## src/rtl/req_frame_tx.sv

```systemverilog
// req_frame_tx: 8N1 UART sender of one 4-byte request frame (header, b1, b2, xor) per send_req level.
module req_frame_tx #(
  parameter int         CLK_FREQ = 25_000_000,
  parameter int         BAUD     = 115_200,
  parameter logic [7:0] HEADER   = 8'hAA
) (
  input  logic       clk,
  input  logic       rst,
  input  logic       send_req,
  input  logic [7:0] byte1,
  input  logic [7:0] byte2,
  output logic       tx,
  output logic       busy,
  output logic       tx_done_pulse
);
  localparam int DIV = CLK_FREQ / BAUD;
  localparam int CW  = (DIV < 2) ? 1 : $clog2(DIV);
  if (DIV < 2) begin : g_bad_div
    $error("req_frame_tx: CLK_FREQ/BAUD must be at least 2");
  end
  typedef enum logic [2:0] {IDLE, LOAD, START, DATA, STOP} state_t;
  state_t          state, state_n;
  logic            armed;
  logic [CW-1:0]   cnt, cnt_n;
  logic [2:0]      bit_idx, bit_n;
  logic [1:0]      byte_idx, byte_n;
  logic [31:0]     frame;
  logic            tick, tx_n, done_n;
  assign tick = cnt == CW'(DIV - 1);
  assign busy = state != IDLE;
  always_comb begin
    state_n = state;
    bit_n   = bit_idx;
    byte_n  = byte_idx;
    case (state)
      IDLE:  if (send_req && armed) state_n = LOAD;
      LOAD:  begin
        state_n = START;
        byte_n  = '0;
      end
      START: if (tick) begin
        state_n = DATA;
        bit_n   = '0;
      end
      DATA:  if (tick) begin
        bit_n = bit_idx + 3'd1;
        if (bit_idx == 3'd7) state_n = STOP;
      end
      STOP:  if (tick) begin
        state_n = (byte_idx == 2'd3) ? IDLE : START;
        byte_n  = byte_idx + 2'd1;
      end
      default: state_n = IDLE;
    endcase
    cnt_n  = (state_n != state || tick || state == IDLE) ? '0 : cnt + 1'b1;
    // line level is registered from the next state so it changes exactly on state entry
    tx_n   = (state_n == START) ? 1'b0 : (state_n == DATA) ? frame[{byte_n, bit_n}] : 1'b1;
    done_n = state == STOP && tick && byte_idx == 2'd3;
  end
  always_ff @(posedge clk or posedge rst) begin
    if (rst) begin
      state         <= IDLE;
      armed         <= 1'b0;
      cnt           <= '0;
      bit_idx       <= '0;
      byte_idx      <= '0;
      frame         <= '0;
      tx            <= 1'b1;
      tx_done_pulse <= 1'b0;
    end else begin
      state         <= state_n;
      cnt           <= cnt_n;
      bit_idx       <= bit_n;
      byte_idx      <= byte_n;
      tx            <= tx_n;
      tx_done_pulse <= done_n;
      if (state == IDLE) armed <= !send_req;
      if (state == LOAD) frame <= {HEADER ^ byte1 ^ byte2, byte2, byte1, HEADER};
    end
  end
endmodule

```

## config.mk

```make
export PLATFORM = asap7
export DESIGN_NAME = req_frame_tx
export DESIGN_NICKNAME = d
export VERILOG_FILES = /design/src/rtl/req_frame_tx.sv
export SDC_FILE = /design/constraint.sdc
export NUM_CORES = 1
export LEC_CHECK = 0
export ABC_AREA = 1
export BUFFER_PORTS_ARGS = -buffer_cell BUFx2_ASAP7_75t_R
export CAP_MARGIN = 20
export CORE_MARGIN = 1
export CORE_UTILIZATION = 55
export CORNER = TC
export DETAILED_ROUTE_END_ITERATION = 10
export GPL_TIMING_DRIVEN = 0
export MAX_ROUTING_LAYER = M5
export PLACE_DENSITY = 0.8
export SYNTH_ARGS = -nofsm -noshare
export SYNTH_HDL_FRONTEND = slang
export SYNTH_SLANG_ARGS = --single-unit
```

## constraint.sdc

```tcl
# times in ps, capacitances in fF
create_clock -name clk -period 310 [get_ports clk]
set_input_delay 62 -clock clk [delete_from_list [all_inputs] [get_ports clk]]
set_output_delay 62 -clock clk [all_outputs]
set_load 0.5 [all_outputs]
```

==> results.cfg, run 1 <==
[cts]
clock_latency_ps = 56
cts_buffers = 5
clkSinkCount = 44
cts_tree = built
clockRootBuffer = BUFx2
path_clk_slew_ps = 42
clockBufferDepth = 2
htreeDepth = 2

[global_route]
grt_pass1_vias = 2766
grt_usage_pct = 10.76
grt_overflow = 0
grt_pass1_wl_microns = 1211
grt_max_degree = 27

[drt]
first_pass_iters = 3
finalWirelength_microns = 694
drtAntennaViolNets = 0
vias = 2833
routed_via_density = 6.132
drtIter0Drc = 73
wl_per_cell_microns = 1.502
remaining_drc_errors = 0

[yosys]
synth_cell_type_count = 30
yosysTopAreaCell = DFFASRHQNx1
netlist.area_leader.share_pct = 41.48
ys_seq_area_share_pct = 41.48
synth_area_leaders = DFFASRHQNx1 41%, AOI21x1 8.7%, NAND2x1 6.7%, NOR2x1 6.7%, AO21x1 6.5%
netlist_area_sq_um = 40.21
ys_warn_count = 1
avgSynthCellArea_sq_um = 0.1345
ys_ff_latch = 44
synth_cells = 299

[final_layout]
fin_util_pct = 69.51
mostFrequentLayoutCells = 44 x DFFASRHQNx1, 44 x TIEHIx1, 32 x INVx1, 31 x NOR2x1
final_area_sq_um = 49.32
nets = 418
drive_above_1_share_pct = 28.50
diodes = 0
fillers = 357
area_growth_pct = 22.66

[power_and_ir_drop]
leakagePower_nw = 41.04
peakVddDrop_mv = 2.253
powerDensity_nw_per_um2 = 4908
power.total_mw = 0.2421

[place]
io_buffer_count = 21
place_worst_setup_slack_ps = -54.00
dpl.hpwl_microns = 517.7
dpl_cell_area_sq_um = 45.78
place_congestion = 0.5691

[floorplanning]
die_area_sq_um = 111.3
die_w_microns = 10.55
rows = 31
die_y_microns = 10.55
ios = 22
design.core.area_sq_um = 70.96
initial_core_util_pct = 56.67

[sta]
hold_ws_ps = 14.18
hold_violations = 0
rsz0062_at_grt = yes
worstMarginPinSlew_ps = 88.57
drv_slew = 0
relSlewSlack_pct = 72.32
fmax_mhz = 3009
setup_viol = 1
finalWorstSetupSlack_ps = -22.33
final.min_clock_period_ps = 332.3
finClkSkew_ps = 5.907
fin_crit_sh_pct = 107.2

[job]
drv_cap = 0

[outcome]
outcome = finished with violations
violations = setup timing

[worst_setup_path]
cp-end-kind = flip-flop
reg2reg_from = cnt[2]
cp-startpoint = cnt[2]
rrSetupSlack_ps = -22
path_max_fanout = 8
startpoint_type = flip-flop
arrival_ps = 370
required_ps = 348
path_class = reg2reg

[min_path]
min_path_type = in2async
## routing by layer
metal	part of all wire (%)	vias up	global-route usage, %	routed length (microns)
M7	0	-	-	0
M6	0	0	-	0
M5	1.9	0	1.786	13
M4	6.8	15	1.899	47
M3	53	102	18.36	370
M2	38	1598	17.81	262
M1	-	1118	-	-
## sequential cells by signal, summed over array words and instances, names as in the netlist
name / cells
armed: 1
bit_idx: 3
cnt: 8
tx_done_pulse: 1
tx: 1
frame: 25
state: 3
byte_idx: 2
## cell type report
cell class                 count  area, sq um  share of cell area (%)
multi-input combinational    202        20.81                   42.18
sequential                    44        16.68                   33.82
timing repair buffer          50        4.476                   9.075
inverter                      44        2.172                   4.404
tie                           44        1.925                   3.902
tap                           62        1.808                   3.665
buffer                         8       0.7582                   1.537
clock buffer                   7       0.6124                   1.242
clock inverter                 1      0.08748                  0.1774
## power breakdown
part | internal [mW] | switching, mW | leakage, nW | total, mW
Clock | 0.0320 | 0.0544 | 0.750 | 0.0864
Combinational | 0.0129 | 0.0151 | 32.9 | 0.0280
Sequential | 0.123 | 0.00484 | 7.39 | 0.128
Total | 0.168 | 0.0743 | 41.0 | 0.242
## through the flow
stage	TNS, ps	instances
6_report	-22.33	462
4_1_cts	-19.40	460
3_3_place_gp	-155.6	425
2_1_floorplan	-24.55	342
5_1_grt	-69.36	462
3_5_place_dp	-182.3	426
## critical path, cell delays in order, from the launching register on
cell and delay (ps):
DFFASRHQNx1 79, INVx2 21, NOR2x1 18, NAND2x2 20
NOR2x2 14, AOI21x1 19, NOR2x1 21, NOR2x2 28
OAI21x1 21, AOI21x1 18, OAI21x1 13, NAND2x1 15
AOI21x1 12, AOI21x1 13
## cell families (layout without fill, tap and decap cells)
kind of cell           count (synthesis)  in the layout  share of synthesized area (%)
buffers and inverters                 52            110                          6.853
other                                  1             44                         0.1088
AND/OR/NAND/NOR                      109            109                          26.07
flip-flops                            44             44                          41.48
AO/OA/AOI/OAI                         90             90                          24.29
XOR/XNOR                               3              3                          1.197
## synthesized netlist by cell type
cell,n
NAND3x2,1
INVx2,4
DFFASRHQNx1,44
NOR2x2,6
BUFx2,6
TIEHIx1,1
AND3x1,11
AND4x1,1
OAI21x1,19
INVx4,1
XOR2x2,3
BUFx6f,1
AOI22x1,1
AND2x2,13
BUFx3,1
OR2x2,1
AO21x2,1
AOI21x1,30
NOR2x1,31
AO21x1,30
OA21x2,3
INVx3,2
AND3x2,1
NAND2x1,31
OR3x1,7
AO22x1,4
AOI211x1,2
INVx1,37
NAND3x1,1
NAND2x2,5
## what timing repair did
| action | 4_1_cts | 5_1_grt |
|---|---|---|
| endpoints found under the setup margin | 14 | 16 |
| setup buffers | 26 | 2 |
| hold buffers | 0 | 0 |
| gates resized for setup | 9 | 3 |
| pin swaps | 14 | 11 |
## worst paths after layout
check | cells after the start | end
max | 13 | tx
min | 2 | frame[10]
max reg2reg | 13 | tx
min reg2reg | 1 | frame[7]
max in group asynchronous | 3 | tx
min in group clk | 2 | frame[10]
Power figures use the tool's default switching activity.
==> run 2, diff against run 1 <==
--- a/config.mk
+++ b/config.mk
@@ -15,6 +15,7 @@
 export GPL_TIMING_DRIVEN = 0
 export MAX_ROUTING_LAYER = M5
 export PLACE_DENSITY = 0.8
+export REMOVE_ABC_BUFFERS = 1
 export SYNTH_ARGS = -nofsm -noshare
 export SYNTH_HDL_FRONTEND = slang
 export SYNTH_SLANG_ARGS = --single-unit
==> results.cfg, run 2 (same netlist as run 1, synthesis figures left out) <==
[outcome]
outcome = finished with violations
violations = setup timing

[cts]
clkSinkCount = 44
clockRootBuffer = BUFx2
clock_latency_ps = 55
cts_tree = built
htreeDepth = 2
clockBufferDepth = 2
cts_buffers = 5
path_clk_slew_ps = 39
hold_buffers = 0

[final_layout]
multi_input_area_sq_um = 21.24
fin_cells = 460
area_growth_pct = 23.13
seq_area_sq_um = 16.68
fillers = 406
nets = 416
top_register = frame
diodes = 0
mostFrequentLayoutCells = 44 x DFFASRHQNx1, 44 x TIEHIx1, 31 x INVx1, 31 x NOR2x1, 30 x AOI21x1
top_regs = frame: 25 flops, cnt: 8 flops
drive_above_1_share_pct = 28.89
largest_register_ffs = 25

[place]
place_congestion = 0.5771
dpl.hpwl_microns = 500.9
io_buffer_count = 21
dp.cells = 418

[global_route]
grt_max_degree = 32
grt_pass1_vias = 2704
grt_overflow = 0
grt_usage_pct = 10.51
grt_pass1_wl_microns = 1160

[worst_setup_path]
path_class = reg2reg
crit_buf_inv = 2
crit_path_max_incr_delay_ps = 80
path_cells = INVx2 -> NOR2x1 -> NAND2x1 -> NOR2x2 -> BUFx6f -> AO21x1 -> OAI21x1 -> OAI21x1 -> AOI21x1 -> OAI21x1 -> NAND2x1 -> AOI21x1 -> AOI21x1
required_ps = 345
startpoint_type = flip-flop
cp_slowest_cell = DFFASRHQNx1
arrival_ps = 366
path_max_fanout = 5
cp-end-kind = flip-flop
cp_top_family = compound AO/OA/AOI/OAI gates

[power_and_ir_drop]
power.total_mw = 0.2394
leakagePower_nw = 40.87
powerDensity_nw_per_um2 = 4836
peakVddDrop_mv = 1.941

[min_path]
min_path_type = in2async

[drt]
routed_via_density = 6.043
wl_per_cell_microns = 1.504
drtAntennaViolNets = 0
finalWirelength_microns = 692
vias = 2780
drtIter0Drc = 44
first_pass_iters = 2
remaining_drc_errors = 0

[floorplanning]
die_w_microns = 10.55
rows = 31
initial_core_util_pct = 56.67
ios = 22
die_area_sq_um = 111.3
design.core.area_sq_um = 70.96
die_y_microns = 10.55

[sta]
final.min_clock_period_ps = 330.8
hold_violations = 0
rsz0062_at_grt = yes
finalWorstSetupSlack_ps = -20.85
relSlewSlack_pct = 70.57
finClkSkew_ps = 6.439
fmax_mhz = 3023
fin_tns_setup_ps = -20.85
fin_crit_sh_pct = 106.7
hold_ws_ps = 11.80
worstMarginPinSlew_ps = 94.19
setup_viol = 1
drv_slew = 0

[job]
drv_cap = 0
-- run 2: final timing paths --
| check | from | end | slack [ps] | cells past startpoint |
|---|---|---|---|---|
| setup / recovery | cnt[2] | tx | -21 | 13 |
| hold / removal | rst | cnt[7] | 12 | 2 |
| setup reg to reg | cnt[2] | tx | -21 | 13 |
| hold reg to reg | frame[7] | frame[7] | 54 | 1 |
| max in group asynchronous | rst | tx | 208 | 3 |
| min in group clk | byte1[2] | frame[10] | 23 | 2 |
-- run 2: area by class of cell --
| class | count | share of cell area [%] |
|---|---|---|
| Timing Repair Buffer | 55 | 9.982 |
| Multi-Input combinational cell | 203 | 42.90 |
| Sequential cell | 44 | 33.69 |
| Clock buffer | 8 | 1.384 |
| Tap cell | 62 | 3.651 |
| Inverter | 44 | 4.505 |
| Tie cell | 44 | 3.887 |
-- run 2: layer usage --
layer  share of wire (%)  wire, microns  GRT usage [%]
M6                     0              0              -
M5                   2.2             15          2.014
M7                     0              0              -
M2                    37            257          17.06
M4                   5.8             40          1.460
M3                    55            378          18.33
-- run 2: repair_timing --
| item | CTS | global route |
|---|---|---|
| setup buffers | 28 | 5 |
| gates cloned | 1 | 0 |
| pin swaps | 19 | 1 |
| resized for setup | 15 | 1 |
| setup endpoints to repair | 28 | 7 |
-- run 2: stage by stage --
stage,instance area (sq um),util [%],setup WS [ps]
6_report,49.51,69.78,-20.85
3_3_place_gp,44.76,63.08,-173.1
3_5_place_dp,45.10,63.55,-181.9
2_1_floorplan,41.42,-,-105.0
4_1_cts,48.95,68.97,-18.18
5_1_grt,49.51,69.78,-31.72
-- run 2: report_power, final --
group	switching, mW	total, mW	internal [mW]
Combinational	0.0153	0.0282	0.0129
Sequential	0.00478	0.128	0.123
Clock	0.0500	0.0835	0.0335
==> run 3, diff against run 2 <==
--- a/config.mk
+++ b/config.mk
@@ -6,9 +6,8 @@
 export NUM_CORES = 1
 export LEC_CHECK = 0
 export ABC_AREA = 1
-export BUFFER_PORTS_ARGS = -buffer_cell BUFx2_ASAP7_75t_R
+export BUFFER_PORTS_ARGS = -buffer_cell BUFx4_ASAP7_75t_R
 export CAP_MARGIN = 20
-export CORE_MARGIN = 1
 export CORE_UTILIZATION = 55
 export CORNER = TC
 export DETAILED_ROUTE_END_ITERATION = 10
@@ -19,3 +18,4 @@
 export SYNTH_ARGS = -nofsm -noshare
 export SYNTH_HDL_FRONTEND = slang
 export SYNTH_SLANG_ARGS = --single-unit
+export TNS_END_PERCENT = 10
==> results.cfg, run 3 (same netlist as run 1, synthesis figures left out) <==
[drt]
vias = 2786
drtIter0Drc = 46
remaining_drc_errors = 0
finalWirelength_microns = 698
routed_via_density = 6.030
first_pass_iters = 3
wl_per_cell_microns = 1.511
drtAntennaViolNets = 0

[worst_setup_path]
startpoint_type = flip-flop
arrival_ps = 369
path_class = reg2reg
cp-end-kind = flip-flop
required_ps = 350
path_max_fanout = 8

[sta]
fmax_mhz = 3040
worstMarginPinSlew_ps = 91.00
finClkSkew_ps = 5.582
relSlewSlack_pct = 71.56
final.min_clock_period_ps = 328.9
hold_violations = 0
finalWorstSetupSlack_ps = -18.94
fin_tns_setup_ps = -40.68
fin_crit_sh_pct = 106.1
setup_viol = 7
drv_slew = 0
rsz0062_at_grt = yes

[final_layout]
mostFrequentLayoutCells = 44 x DFFASRHQNx1, 44 x TIEHIx1, 32 x INVx1, 31 x NOR2x1, 31 x BUFx3
area_growth_pct = 24.80
top_register = frame
nets = 418
drive_above_1_share_pct = 29.00
top_regs = frame: 25 flops, cnt: 8 flops
final_area_sq_um = 50.18
diodes = 0
largest_register_ffs = 25

[min_path]
min_path_type = in2async

[global_route]
grt_pass1_vias = 2649
grtUsagem3_pct = 18.19
grt_overflow = 0
grt_pass1_wl_microns = 1174
grt_usage_pct = 10.64
top_usage_layer = M3
grt_max_degree = 31
m2_usage_pct = 17.40
m4_usage_pct = 1.606

[outcome]
violations = setup timing
outcome = finished with violations

[cts]
clockRootBuffer = BUFx2
clock_latency_ps = 54
htreeDepth = 2
cts_tree = built
clockBufferDepth = 2
path_clk_slew_ps = 38
cts_buffers = 5
hold_buffers = 0
clkSinkCount = 44

[floorplanning]
rows = 31
die_y_microns = 10.55
ios = 22
die_area_sq_um = 111.3
initial_core_util_pct = 56.67
die_w_microns = 10.55
design.core.area_sq_um = 70.96

[power_and_ir_drop]
power.total_mw = 0.2423
peakVddDrop_mv = 1.550
leakagePower_nw = 42.32
powerDensity_nw_per_um2 = 4829

[place]
place_worst_setup_slack_ps = -181.2
dpl_cell_area_sq_um = 45.71
place_congestion = 0.5811
io_buffer_count = 21
dpl.hpwl_microns = 496.9

[job]
drv_cap = 0
-- run 3: cell count changes in the layout (fill, tap and decap cells not counted) --
cell / change
BUFx4: +21
BUFx3: +2
INVx1: +1
AND3x4: -1
BUFx2: -21
AND3x2: +1
INVx2: -1
-- run 3: per-stage QoR --
stage / hold slack (ps) / util [%] / std cells
after floorplan: 53.90 / - / 334
after global placement: 56.13 / 63.94 / 417
after detailed placement: 55.55 / 64.41 / 418
after CTS: 19.89 / 69.94 / 456
after global routing: 18.20 / 70.72 / 462
final: 21.44 / 70.72 / 462
-- run 3: per-layer routing --
layer | wire length, microns | vias up
M3 | 386 | 100
M1 | - | 1118
M4 | 39 | 18
M6 | 0 | 0
M5 | 16 | 0
M7 | 0 | -
M2 | 256 | 1550
-- run 3: worst max-delay path: stages (launching register included) --
cell and delay [ps]:
DFFASRHQNx1 81, INVx1 20, AND3x2 44, OA21x2 31, NOR2x1 18, NOR2x2 29, OAI21x1 19, AOI21x1 16
OAI21x1 12, NAND2x1 17, AOI21x1 12, AOI21x1 13
-- run 3: power by group --
| group | leakage (nW) | internal, mW | total, mW | switching, mW |
|---|---|---|---|---|
| Sequential | 7.39 | 0.123 | 0.128 | 0.00479 |
| Combinational | 34.2 | 0.0151 | 0.0305 | 0.0153 |
| Clock | 0.716 | 0.0335 | 0.0841 | 0.0506 |
-- run 3: repair_timing --
item / 4_1_cts / 5_1_grt
gates cloned: 1 / 0
resized for setup: 13 / 1
setup buffers: 29 / 6
pin swaps: 17 / 10
setup endpoints to repair: 28 / 8
-- run 3: cell type report --
type | count | area, sq um
tie | 44 | 1.925
clock buffer | 8 | 0.6853
fill | 356 | 20.78
multi-input combinational | 203 | 21.14
timing repair buffer | 57 | 5.730
sequential | 44 | 16.68
tap | 62 | 1.808
inverter | 44 | 2.216
-- run 3: worst paths after layout --
| check | cells after the start | endpoint | startpoint | slack (ps) |
|---|---|---|---|---|
| min in group clk | 2 | frame[8] | byte1[0] | 29 |
| setup / recovery | 11 | tx | state[1] | -19 |
| setup reg to reg | 11 | tx | state[1] | -19 |
| hold / removal | 2 | cnt[6] | rst | 21 |
| hold reg to reg | 1 | frame[7] | frame[7] | 54 |
| max in group asynchronous | 3 | frame[7] | rst | 216 |
